--- src/rtl/mem_arbiter_if.sv ---
// Bus bundle between fetch, the data side, memory and the arbiter.
// The slave modport is the arbiter's view; master is the mirror used by the surrounding logic.
interface mem_arbiter_if;
    logic        Icache2mem_req;
    logic [63:0] Icache2mem_addr;
    logic [1:0]  Dcache2mem_command;
    logic [63:0] Dcache2mem_addr;
    logic [63:0] Dcache2mem_data;
    logic [1:0]  proc2mem_command;
    logic [63:0] proc2mem_addr;
    logic [63:0] proc2mem_data;
    logic [3:0]  mem2proc_response;
    logic [63:0] mem2proc_data;
    logic [3:0]  mem2proc_tag;
    logic [3:0]  Imem2proc_response;
    logic        Imem2proc_valid;
    logic [63:0] Imem2proc_data;
    logic [3:0]  Imem2proc_tag;
    logic [3:0]  Dmem2proc_response;
    logic        Dmem2proc_valid;
    logic [63:0] Dmem2proc_data;
    logic [3:0]  Dmem2proc_tag;
    logic        memory_structure_hazard_stall;
    logic        tag_error;

    modport slave (
        input  Icache2mem_req, Icache2mem_addr, Dcache2mem_command, Dcache2mem_addr,
               Dcache2mem_data, mem2proc_response, mem2proc_data, mem2proc_tag,
        output proc2mem_command, proc2mem_addr, proc2mem_data, Imem2proc_response,
               Imem2proc_valid, Imem2proc_data, Imem2proc_tag, Dmem2proc_response,
               Dmem2proc_valid, Dmem2proc_data, Dmem2proc_tag, memory_structure_hazard_stall,
               tag_error
    );

    modport master (
        output Icache2mem_req, Icache2mem_addr, Dcache2mem_command, Dcache2mem_addr,
               Dcache2mem_data, mem2proc_response, mem2proc_data, mem2proc_tag,
        input  proc2mem_command, proc2mem_addr, proc2mem_data, Imem2proc_response,
               Imem2proc_valid, Imem2proc_data, Imem2proc_tag, Dmem2proc_response,
               Dmem2proc_valid, Dmem2proc_data, Dmem2proc_tag, memory_structure_hazard_stall,
               tag_error
    );
endinterface

--- src/rtl/mem_arbiter.sv ---
// Shares one tagged memory port between fetch and the data side, with data priority,
// fetch starvation protection and per-tag routing of returned load data.
module mem_arbiter #(
    parameter int unsigned NUM_TAGS     = 15,
    parameter int unsigned STARVE_LIMIT = 4
) (
    input logic          clock,
    input logic          reset,
    mem_arbiter_if.slave bus
);
    localparam logic [2:0] StarveMax = 3'(STARVE_LIMIT);

    logic d_req, d_load, fetch_win, data_win, accepted, load_accept, stall;
    logic ret_valid, ret_hit;

    logic [2:0]        starve_cnt_q, starve_cnt_d;
    logic [NUM_TAGS:0] valid_q, valid_d;
    logic [NUM_TAGS:0] is_data_q, is_data_d;
    logic              tag_error_q, tag_error_d;

    logic              i_valid_q, i_valid_d, d_valid_q, d_valid_d;
    logic [63:0]       i_data_q, i_data_d, d_data_q, d_data_d;
    logic [3:0]        i_tag_q, i_tag_d, d_tag_q, d_tag_d;

    // Grant: fetch only overrides a data request once it has been denied STARVE_LIMIT times.
    always_comb begin
        d_req     = (bus.Dcache2mem_command == 2'd1) || (bus.Dcache2mem_command == 2'd2);
        d_load    = (bus.Dcache2mem_command == 2'd1);
        fetch_win = bus.Icache2mem_req && (!d_req || (starve_cnt_q == StarveMax));
        data_win  = d_req && !fetch_win;
        accepted  = (bus.mem2proc_response != 4'd0);
        stall     = bus.Icache2mem_req && !(fetch_win && accepted);
        load_accept = accepted && (fetch_win || (data_win && d_load));
    end

    always_comb begin
        bus.proc2mem_command = 2'd0;
        bus.proc2mem_addr    = 64'd0;
        bus.proc2mem_data    = 64'd0;
        if (fetch_win) begin
            bus.proc2mem_command = 2'd1;
            bus.proc2mem_addr    = bus.Icache2mem_addr;
        end else if (data_win) begin
            bus.proc2mem_command = bus.Dcache2mem_command;
            bus.proc2mem_addr    = bus.Dcache2mem_addr;
            bus.proc2mem_data    = bus.Dcache2mem_data;
        end
        bus.Imem2proc_response            = fetch_win ? bus.mem2proc_response : 4'd0;
        bus.Dmem2proc_response            = data_win ? bus.mem2proc_response : 4'd0;
        bus.memory_structure_hazard_stall = stall;
        bus.Imem2proc_valid               = i_valid_q;
        bus.Imem2proc_data                = i_data_q;
        bus.Imem2proc_tag                 = i_tag_q;
        bus.Dmem2proc_valid               = d_valid_q;
        bus.Dmem2proc_data                = d_data_q;
        bus.Dmem2proc_tag                 = d_tag_q;
        bus.tag_error                     = tag_error_q;
    end

    always_comb begin
        if (!stall) begin
            starve_cnt_d = 3'd0;
        end else if (starve_cnt_q == StarveMax) begin
            starve_cnt_d = starve_cnt_q;
        end else begin
            starve_cnt_d = starve_cnt_q + 3'd1;
        end

        ret_valid   = (bus.mem2proc_tag != 4'd0);
        ret_hit     = ret_valid && valid_q[bus.mem2proc_tag];
        tag_error_d = tag_error_q || (ret_valid && !valid_q[bus.mem2proc_tag]);

        // Clear on return before set on accept, so a reused tag stays owned.
        valid_d   = valid_q;
        is_data_d = is_data_q;
        if (ret_hit) begin
            valid_d[bus.mem2proc_tag] = 1'b0;
        end
        if (load_accept) begin
            valid_d[bus.mem2proc_response]   = 1'b1;
            is_data_d[bus.mem2proc_response] = data_win;
        end

        i_valid_d = ret_hit && !is_data_q[bus.mem2proc_tag];
        d_valid_d = ret_hit && is_data_q[bus.mem2proc_tag];
        i_data_d  = i_valid_d ? bus.mem2proc_data : i_data_q;
        i_tag_d   = i_valid_d ? bus.mem2proc_tag : i_tag_q;
        d_data_d  = d_valid_d ? bus.mem2proc_data : d_data_q;
        d_tag_d   = d_valid_d ? bus.mem2proc_tag : d_tag_q;
    end

    always_ff @(posedge clock or negedge reset) begin
        if (!reset) begin
            starve_cnt_q <= 3'd0;
            valid_q      <= '0;
            is_data_q    <= '0;
            tag_error_q  <= 1'b0;
            i_valid_q    <= 1'b0;
            i_data_q     <= 64'd0;
            i_tag_q      <= 4'd0;
            d_valid_q    <= 1'b0;
            d_data_q     <= 64'd0;
            d_tag_q      <= 4'd0;
        end else begin
            starve_cnt_q <= starve_cnt_d;
            valid_q      <= valid_d;
            is_data_q    <= is_data_d;
            tag_error_q  <= tag_error_d;
            i_valid_q    <= i_valid_d;
            i_data_q     <= i_data_d;
            i_tag_q      <= i_tag_d;
            d_valid_q    <= d_valid_d;
            d_data_q     <= d_data_d;
            d_tag_q      <= d_tag_d;
        end
    end
endmodule

--- src/flat_wrapper.sv ---
// flat-port wrapper written by rule: the top's interface ports become plain ports
module mem_arbiter_flat 
#(
    parameter int unsigned NUM_TAGS     = 15,
    parameter int unsigned STARVE_LIMIT = 4
)
  (clock, reset, bus_Icache2mem_req, bus_Icache2mem_addr, bus_Dcache2mem_command, bus_Dcache2mem_addr, bus_Dcache2mem_data, bus_mem2proc_response, bus_mem2proc_data, bus_mem2proc_tag, bus_proc2mem_command, bus_proc2mem_addr, bus_proc2mem_data, bus_Imem2proc_response, bus_Imem2proc_valid, bus_Imem2proc_data, bus_Imem2proc_tag, bus_Dmem2proc_response, bus_Dmem2proc_valid, bus_Dmem2proc_data, bus_Dmem2proc_tag, bus_memory_structure_hazard_stall, bus_tag_error);
  mem_arbiter_if bus_i ();
  input logic clock;
  input logic reset;
  input wire logic [$bits(bus_i.Icache2mem_req)-1:0] bus_Icache2mem_req;
  input wire logic [$bits(bus_i.Icache2mem_addr)-1:0] bus_Icache2mem_addr;
  input wire logic [$bits(bus_i.Dcache2mem_command)-1:0] bus_Dcache2mem_command;
  input wire logic [$bits(bus_i.Dcache2mem_addr)-1:0] bus_Dcache2mem_addr;
  input wire logic [$bits(bus_i.Dcache2mem_data)-1:0] bus_Dcache2mem_data;
  input wire logic [$bits(bus_i.mem2proc_response)-1:0] bus_mem2proc_response;
  input wire logic [$bits(bus_i.mem2proc_data)-1:0] bus_mem2proc_data;
  input wire logic [$bits(bus_i.mem2proc_tag)-1:0] bus_mem2proc_tag;
  output wire logic [$bits(bus_i.proc2mem_command)-1:0] bus_proc2mem_command;
  output wire logic [$bits(bus_i.proc2mem_addr)-1:0] bus_proc2mem_addr;
  output wire logic [$bits(bus_i.proc2mem_data)-1:0] bus_proc2mem_data;
  output wire logic [$bits(bus_i.Imem2proc_response)-1:0] bus_Imem2proc_response;
  output wire logic [$bits(bus_i.Imem2proc_valid)-1:0] bus_Imem2proc_valid;
  output wire logic [$bits(bus_i.Imem2proc_data)-1:0] bus_Imem2proc_data;
  output wire logic [$bits(bus_i.Imem2proc_tag)-1:0] bus_Imem2proc_tag;
  output wire logic [$bits(bus_i.Dmem2proc_response)-1:0] bus_Dmem2proc_response;
  output wire logic [$bits(bus_i.Dmem2proc_valid)-1:0] bus_Dmem2proc_valid;
  output wire logic [$bits(bus_i.Dmem2proc_data)-1:0] bus_Dmem2proc_data;
  output wire logic [$bits(bus_i.Dmem2proc_tag)-1:0] bus_Dmem2proc_tag;
  output wire logic [$bits(bus_i.memory_structure_hazard_stall)-1:0] bus_memory_structure_hazard_stall;
  output wire logic [$bits(bus_i.tag_error)-1:0] bus_tag_error;
  assign bus_i.Icache2mem_req = bus_Icache2mem_req;
  assign bus_i.Icache2mem_addr = bus_Icache2mem_addr;
  assign bus_i.Dcache2mem_command = bus_Dcache2mem_command;
  assign bus_i.Dcache2mem_addr = bus_Dcache2mem_addr;
  assign bus_i.Dcache2mem_data = bus_Dcache2mem_data;
  assign bus_i.mem2proc_response = bus_mem2proc_response;
  assign bus_i.mem2proc_data = bus_mem2proc_data;
  assign bus_i.mem2proc_tag = bus_mem2proc_tag;
  assign bus_proc2mem_command = bus_i.proc2mem_command;
  assign bus_proc2mem_addr = bus_i.proc2mem_addr;
  assign bus_proc2mem_data = bus_i.proc2mem_data;
  assign bus_Imem2proc_response = bus_i.Imem2proc_response;
  assign bus_Imem2proc_valid = bus_i.Imem2proc_valid;
  assign bus_Imem2proc_data = bus_i.Imem2proc_data;
  assign bus_Imem2proc_tag = bus_i.Imem2proc_tag;
  assign bus_Dmem2proc_response = bus_i.Dmem2proc_response;
  assign bus_Dmem2proc_valid = bus_i.Dmem2proc_valid;
  assign bus_Dmem2proc_data = bus_i.Dmem2proc_data;
  assign bus_Dmem2proc_tag = bus_i.Dmem2proc_tag;
  assign bus_memory_structure_hazard_stall = bus_i.memory_structure_hazard_stall;
  assign bus_tag_error = bus_i.tag_error;
  mem_arbiter #(.NUM_TAGS(NUM_TAGS), .STARVE_LIMIT(STARVE_LIMIT)) u_core (.clock(clock), .reset(reset), .bus(bus_i));
endmodule
--- config.mk ---
export PLATFORM = ihp-sg13g2
export DESIGN_NAME = mem_arbiter_flat
export DESIGN_NICKNAME = d
export VERILOG_FILES = /design/src/rtl/mem_arbiter_if.sv /design/src/rtl/mem_arbiter.sv /design/src/flat_wrapper.sv
export SDC_FILE = /design/constraint.sdc
export NUM_CORES = 1
export LEC_CHECK = 0
export BUFFER_PORTS_ARGS = -buffer_cell sg13g2_buf_2
export CAP_MARGIN = 20
export CORE_UTILIZATION = 29
export DETAILED_ROUTE_END_ITERATION = 16
export PLACE_DENSITY_LB_ADDON = 0.3
export SLEW_MARGIN = 5
export SYNTH_ARGS = -nofsm -noshare
export SYNTH_HDL_FRONTEND = slang
export SYNTH_SLANG_ARGS = --single-unit
--- constraint.sdc ---
create_clock -name clock -period 2.26 [get_ports clock]
set_clock_uncertainty 0.2 [all_clocks]
set_input_delay 0.452 -clock clock [delete_from_list [all_inputs] [get_ports clock]]
set_output_delay 0.452 -clock clock [all_outputs]
set_load 0.05 [all_outputs]
==> qor.csv <==
metric,value,unit
status,"finished, violations left",
failing checks,max-fanout violations,
Rel. slew slack,0.868,
die width,263,um
drt drc,0,
R2R depth,12,
Worst Tran Pin Value,0.332,ns
Setup-failing EPs final,0,
CTS Buffer Depth,3,
worst setup path start,u_core.starve_cnt_q[1],
Starting Density,0.293,
P&R area growth vs syn,46.8,%
chip height,263,um
TritonCTS clock tree,done,
number of global-route vias before repair,8324,
post-synthesis cell count,751,
HP Class,input port to flip-flop,
routed length on Metal2,21.3,mm
post-synthesis sequential area ratio,0.557,
1st-pass router iterations,5,
gpl congestion,0.693,
Syn. warnings,1,
crit-path cells,"nand2b_2, nor2_2, or2_1, nand2_2, buf_4, buf_4, o21ai_1, buf_4",
Yosys top cell by area,dfrbpq_1,
Routed WL per cell,34.3,um
CP max stage delay,0.19,ns
Pins Over Slew Limit,0,
All-Layer GR Usage,0.0886,
initial DRC count,414,
Synth area leaders,"dfrbpq_1 (56%), mux2_1 (19%), o21ai_1 (5.8%)",
worst path buffer plus inverter count,3,
"antenna viol nets, final",0,
ratio of final minimum period to clock period,0.985,
peak supply drop,8.87,mV
PwrDens,666,mW/mm^2
CP Launch Type,flip-flop,
antenna violations before repair,0,
RR Startpoint,u_core.starve_cnt_q[1],
fillcell total,3103,
largest net degree at the start of global routing,17,
Max Clock Freq,449,MHz
deepest level of the CTS H-tree,5,
# clock sinks,172,
WP depth,8,
via count,7686,
number of CTS-inserted buffers,49,
final design utilization,0.430,
most frequent cells in the layout,"buf_2 (545), dfrbpq_1 (171), mux2_1 (157)",
"CP delay by family, top",simple AND/OR/NAND/NOR gates,
diode count,0,
Metal3 wire length,25.7,mm
Worst-Skew Late Latency,0.38,ns
first-pass GRT wire length,67.8,mm
"Design Area, Final",0.0222,mm^2
Worst Path Required,1.61,ns
core area,0.0517,mm^2
post-synthesis net count,1020,
I/O pins,547,
crit-path most repeated cell,buf_4,
CP endpoint,bus_proc2mem_addr[61],
Synth Register Bits,172,
crit end category,output port,
Clock Pin Slew Worst Setup and Hold Paths,0.03,ns
crit path max-delay cell type,dfrbpq_2,
total gr overflow,0,
layout cell share with drive strength beyond 1,0.449,
Rows,60,
library cells used by synthesis,22,
tap cells,0,
I/O Buffers,546,
worst reg2reg endpoint,u_core.is_data_q[1],
vias per std cell,5.38,
"leading cell type in the layout, fill and taps excluded",buf_2,
RSZ-0062 raised after global routing,true,
Netlist Area Pre-Place,0.0151,mm^2
WS Path Type,flip-flop to output port,
Max-Cap Viols,0,
crit path time final,2.23,ns
DR WL Metal4,1.88,mm
Hold Fails Final Rpt,0,
Mean Syn Cell Area,20.2,um^2
die area,0.0694,mm^2
CP max FO,8,
r2r setup slk,0.23,ns
max-fanout violation count,1,
nets,1688,
setup_tns,0,ns
hpwl dp,41.2,mm
WP data arrival,1.57,ns
Synth top area share,0.557,
Post-DP Area,0.0203,mm^2
Post-Route WL,49.0,mm
leakage,2020,nW
Root Buffer,buf_8,
-- metrics by stage --
stage	instances	hold WS, ns	total power [mW]	setup WS [ns]
floorplan	751	0.0697	9.95	0.155
global placement	1355	0.0741	11.7	0.0235
detailed placement	1355	0.0822	11.7	0.0384
CTS	1417	0.0482	14.9	-0.0187
global route	1429	0.0206	15.3	-0.106
finish	1429	0.0739	14.8	0.0337
-- routing by layer --
| metal | part of all wire | track usage |
|---|---|---|
| Metal5 | 0.00055 | 0 |
| Metal4 | 0.038 | 0.00528 |
| Metal3 | 0.53 | 0.166 |
| Metal2 | 0.44 | 0.184 |
-- synth_stat cells --
library cell / number
dfrbpq_1: 172
mux2_1: 157
o21ai_1: 96
and2_1: 75
nand2_1: 73
inv_1: 70
buf_1: 32
nor2_1: 23
nand2b_1: 10
buf_8: 7
buf_4: 6
mux4_1: 6
buf_16: 5
nand4_1: 4
or2_1: 4
nor2b_1: 3
a221oi_1: 2
xnor2_1: 2
a21oi_1: 1
buf_2: 1
nor3_1: 1
xor2_1: 1
-- sequential cells by signal, summed over array words and instances, names as in the netlist --
name	count
u_core.bus.Dmem2proc_data	64
u_core.bus.Imem2proc_data	64
u_core.is_data_q	15
u_core.valid_q	15
u_core.bus.Dmem2proc_tag	4
u_core.bus.Imem2proc_tag	4
u_core.starve_cnt_q	3
u_core.bus.Dmem2proc_valid	1
u_core.bus.Imem2proc_valid	1
u_core.bus.tag_error	1
-- layout make-up --
cell class / count / area (um^2) / area share
Inverter: 70 / 381 / 0.0171
Sequential cell: 172 / 8430 / 0.379
Clock buffer: 49 / 1500 / 0.0677
Timing Repair Buffer: 668 / 6210 / 0.280
Multi-Input combinational cell: 458 / 5630 / 0.253
Clock inverter: 12 / 65.3 / 0.00294
-- worst min path at each step --
stage	start	to	slack, ns	depth (start not counted)
3_5_place_dp	u_core.bus.tag_error	u_core.bus.tag_error	0.08	1
6_report	bus_mem2proc_data[16]	u_core.bus.Dmem2proc_data[16]	0.07	2
2_1_floorplan	u_core.valid_q[13]	u_core.valid_q[13]	0.07	2
4_1_cts	bus_mem2proc_data[29]	u_core.bus.Imem2proc_data[29]	0.05	2
5_1_grt	bus_mem2proc_data[4]	u_core.bus.Dmem2proc_data[4]	0.02	2
3_3_place_gp	u_core.bus.tag_error	u_core.bus.tag_error	0.07	1
-- report_power, final --
group          internal [mW]  total (mW)  switching (mW)
Sequential              5.94        6.42           0.480
Combinational           1.84        5.25            3.40
Clock                   2.12        3.12            1.01
Total                   9.90        14.8            4.89
-- worst reg2reg max path: cells and delay by family (launching register included) --
family,cells,stage delay [ns]
buffers and inverters,7,0.60
AND/OR/NAND/NOR,3,0.66
flip-flops,1,0.19
multiplexers,1,0.14
AO/OA/AOI/OAI,1,0.14
-- kinds of logic after synthesis --
family | after synthesis | share of synthesized area
compound gates | 99 | 0.0600
xor+xnor | 3 | 0.00288
buf+inv | 121 | 0.0727
flops | 172 | 0.557
mux | 163 | 0.203
simple gates | 193 | 0.105
-- repair_timing --
item / in CTS / in global routing
pin swaps: 3 / 11
cloned: 0 / 0
gates resized for setup: 6 / 40
setup buffers: 1 / 12
setup endpoints to repair: 75 / 127
hold buffers: 0 / 0
No activity file was read; power rests on OpenSTA's default activity.
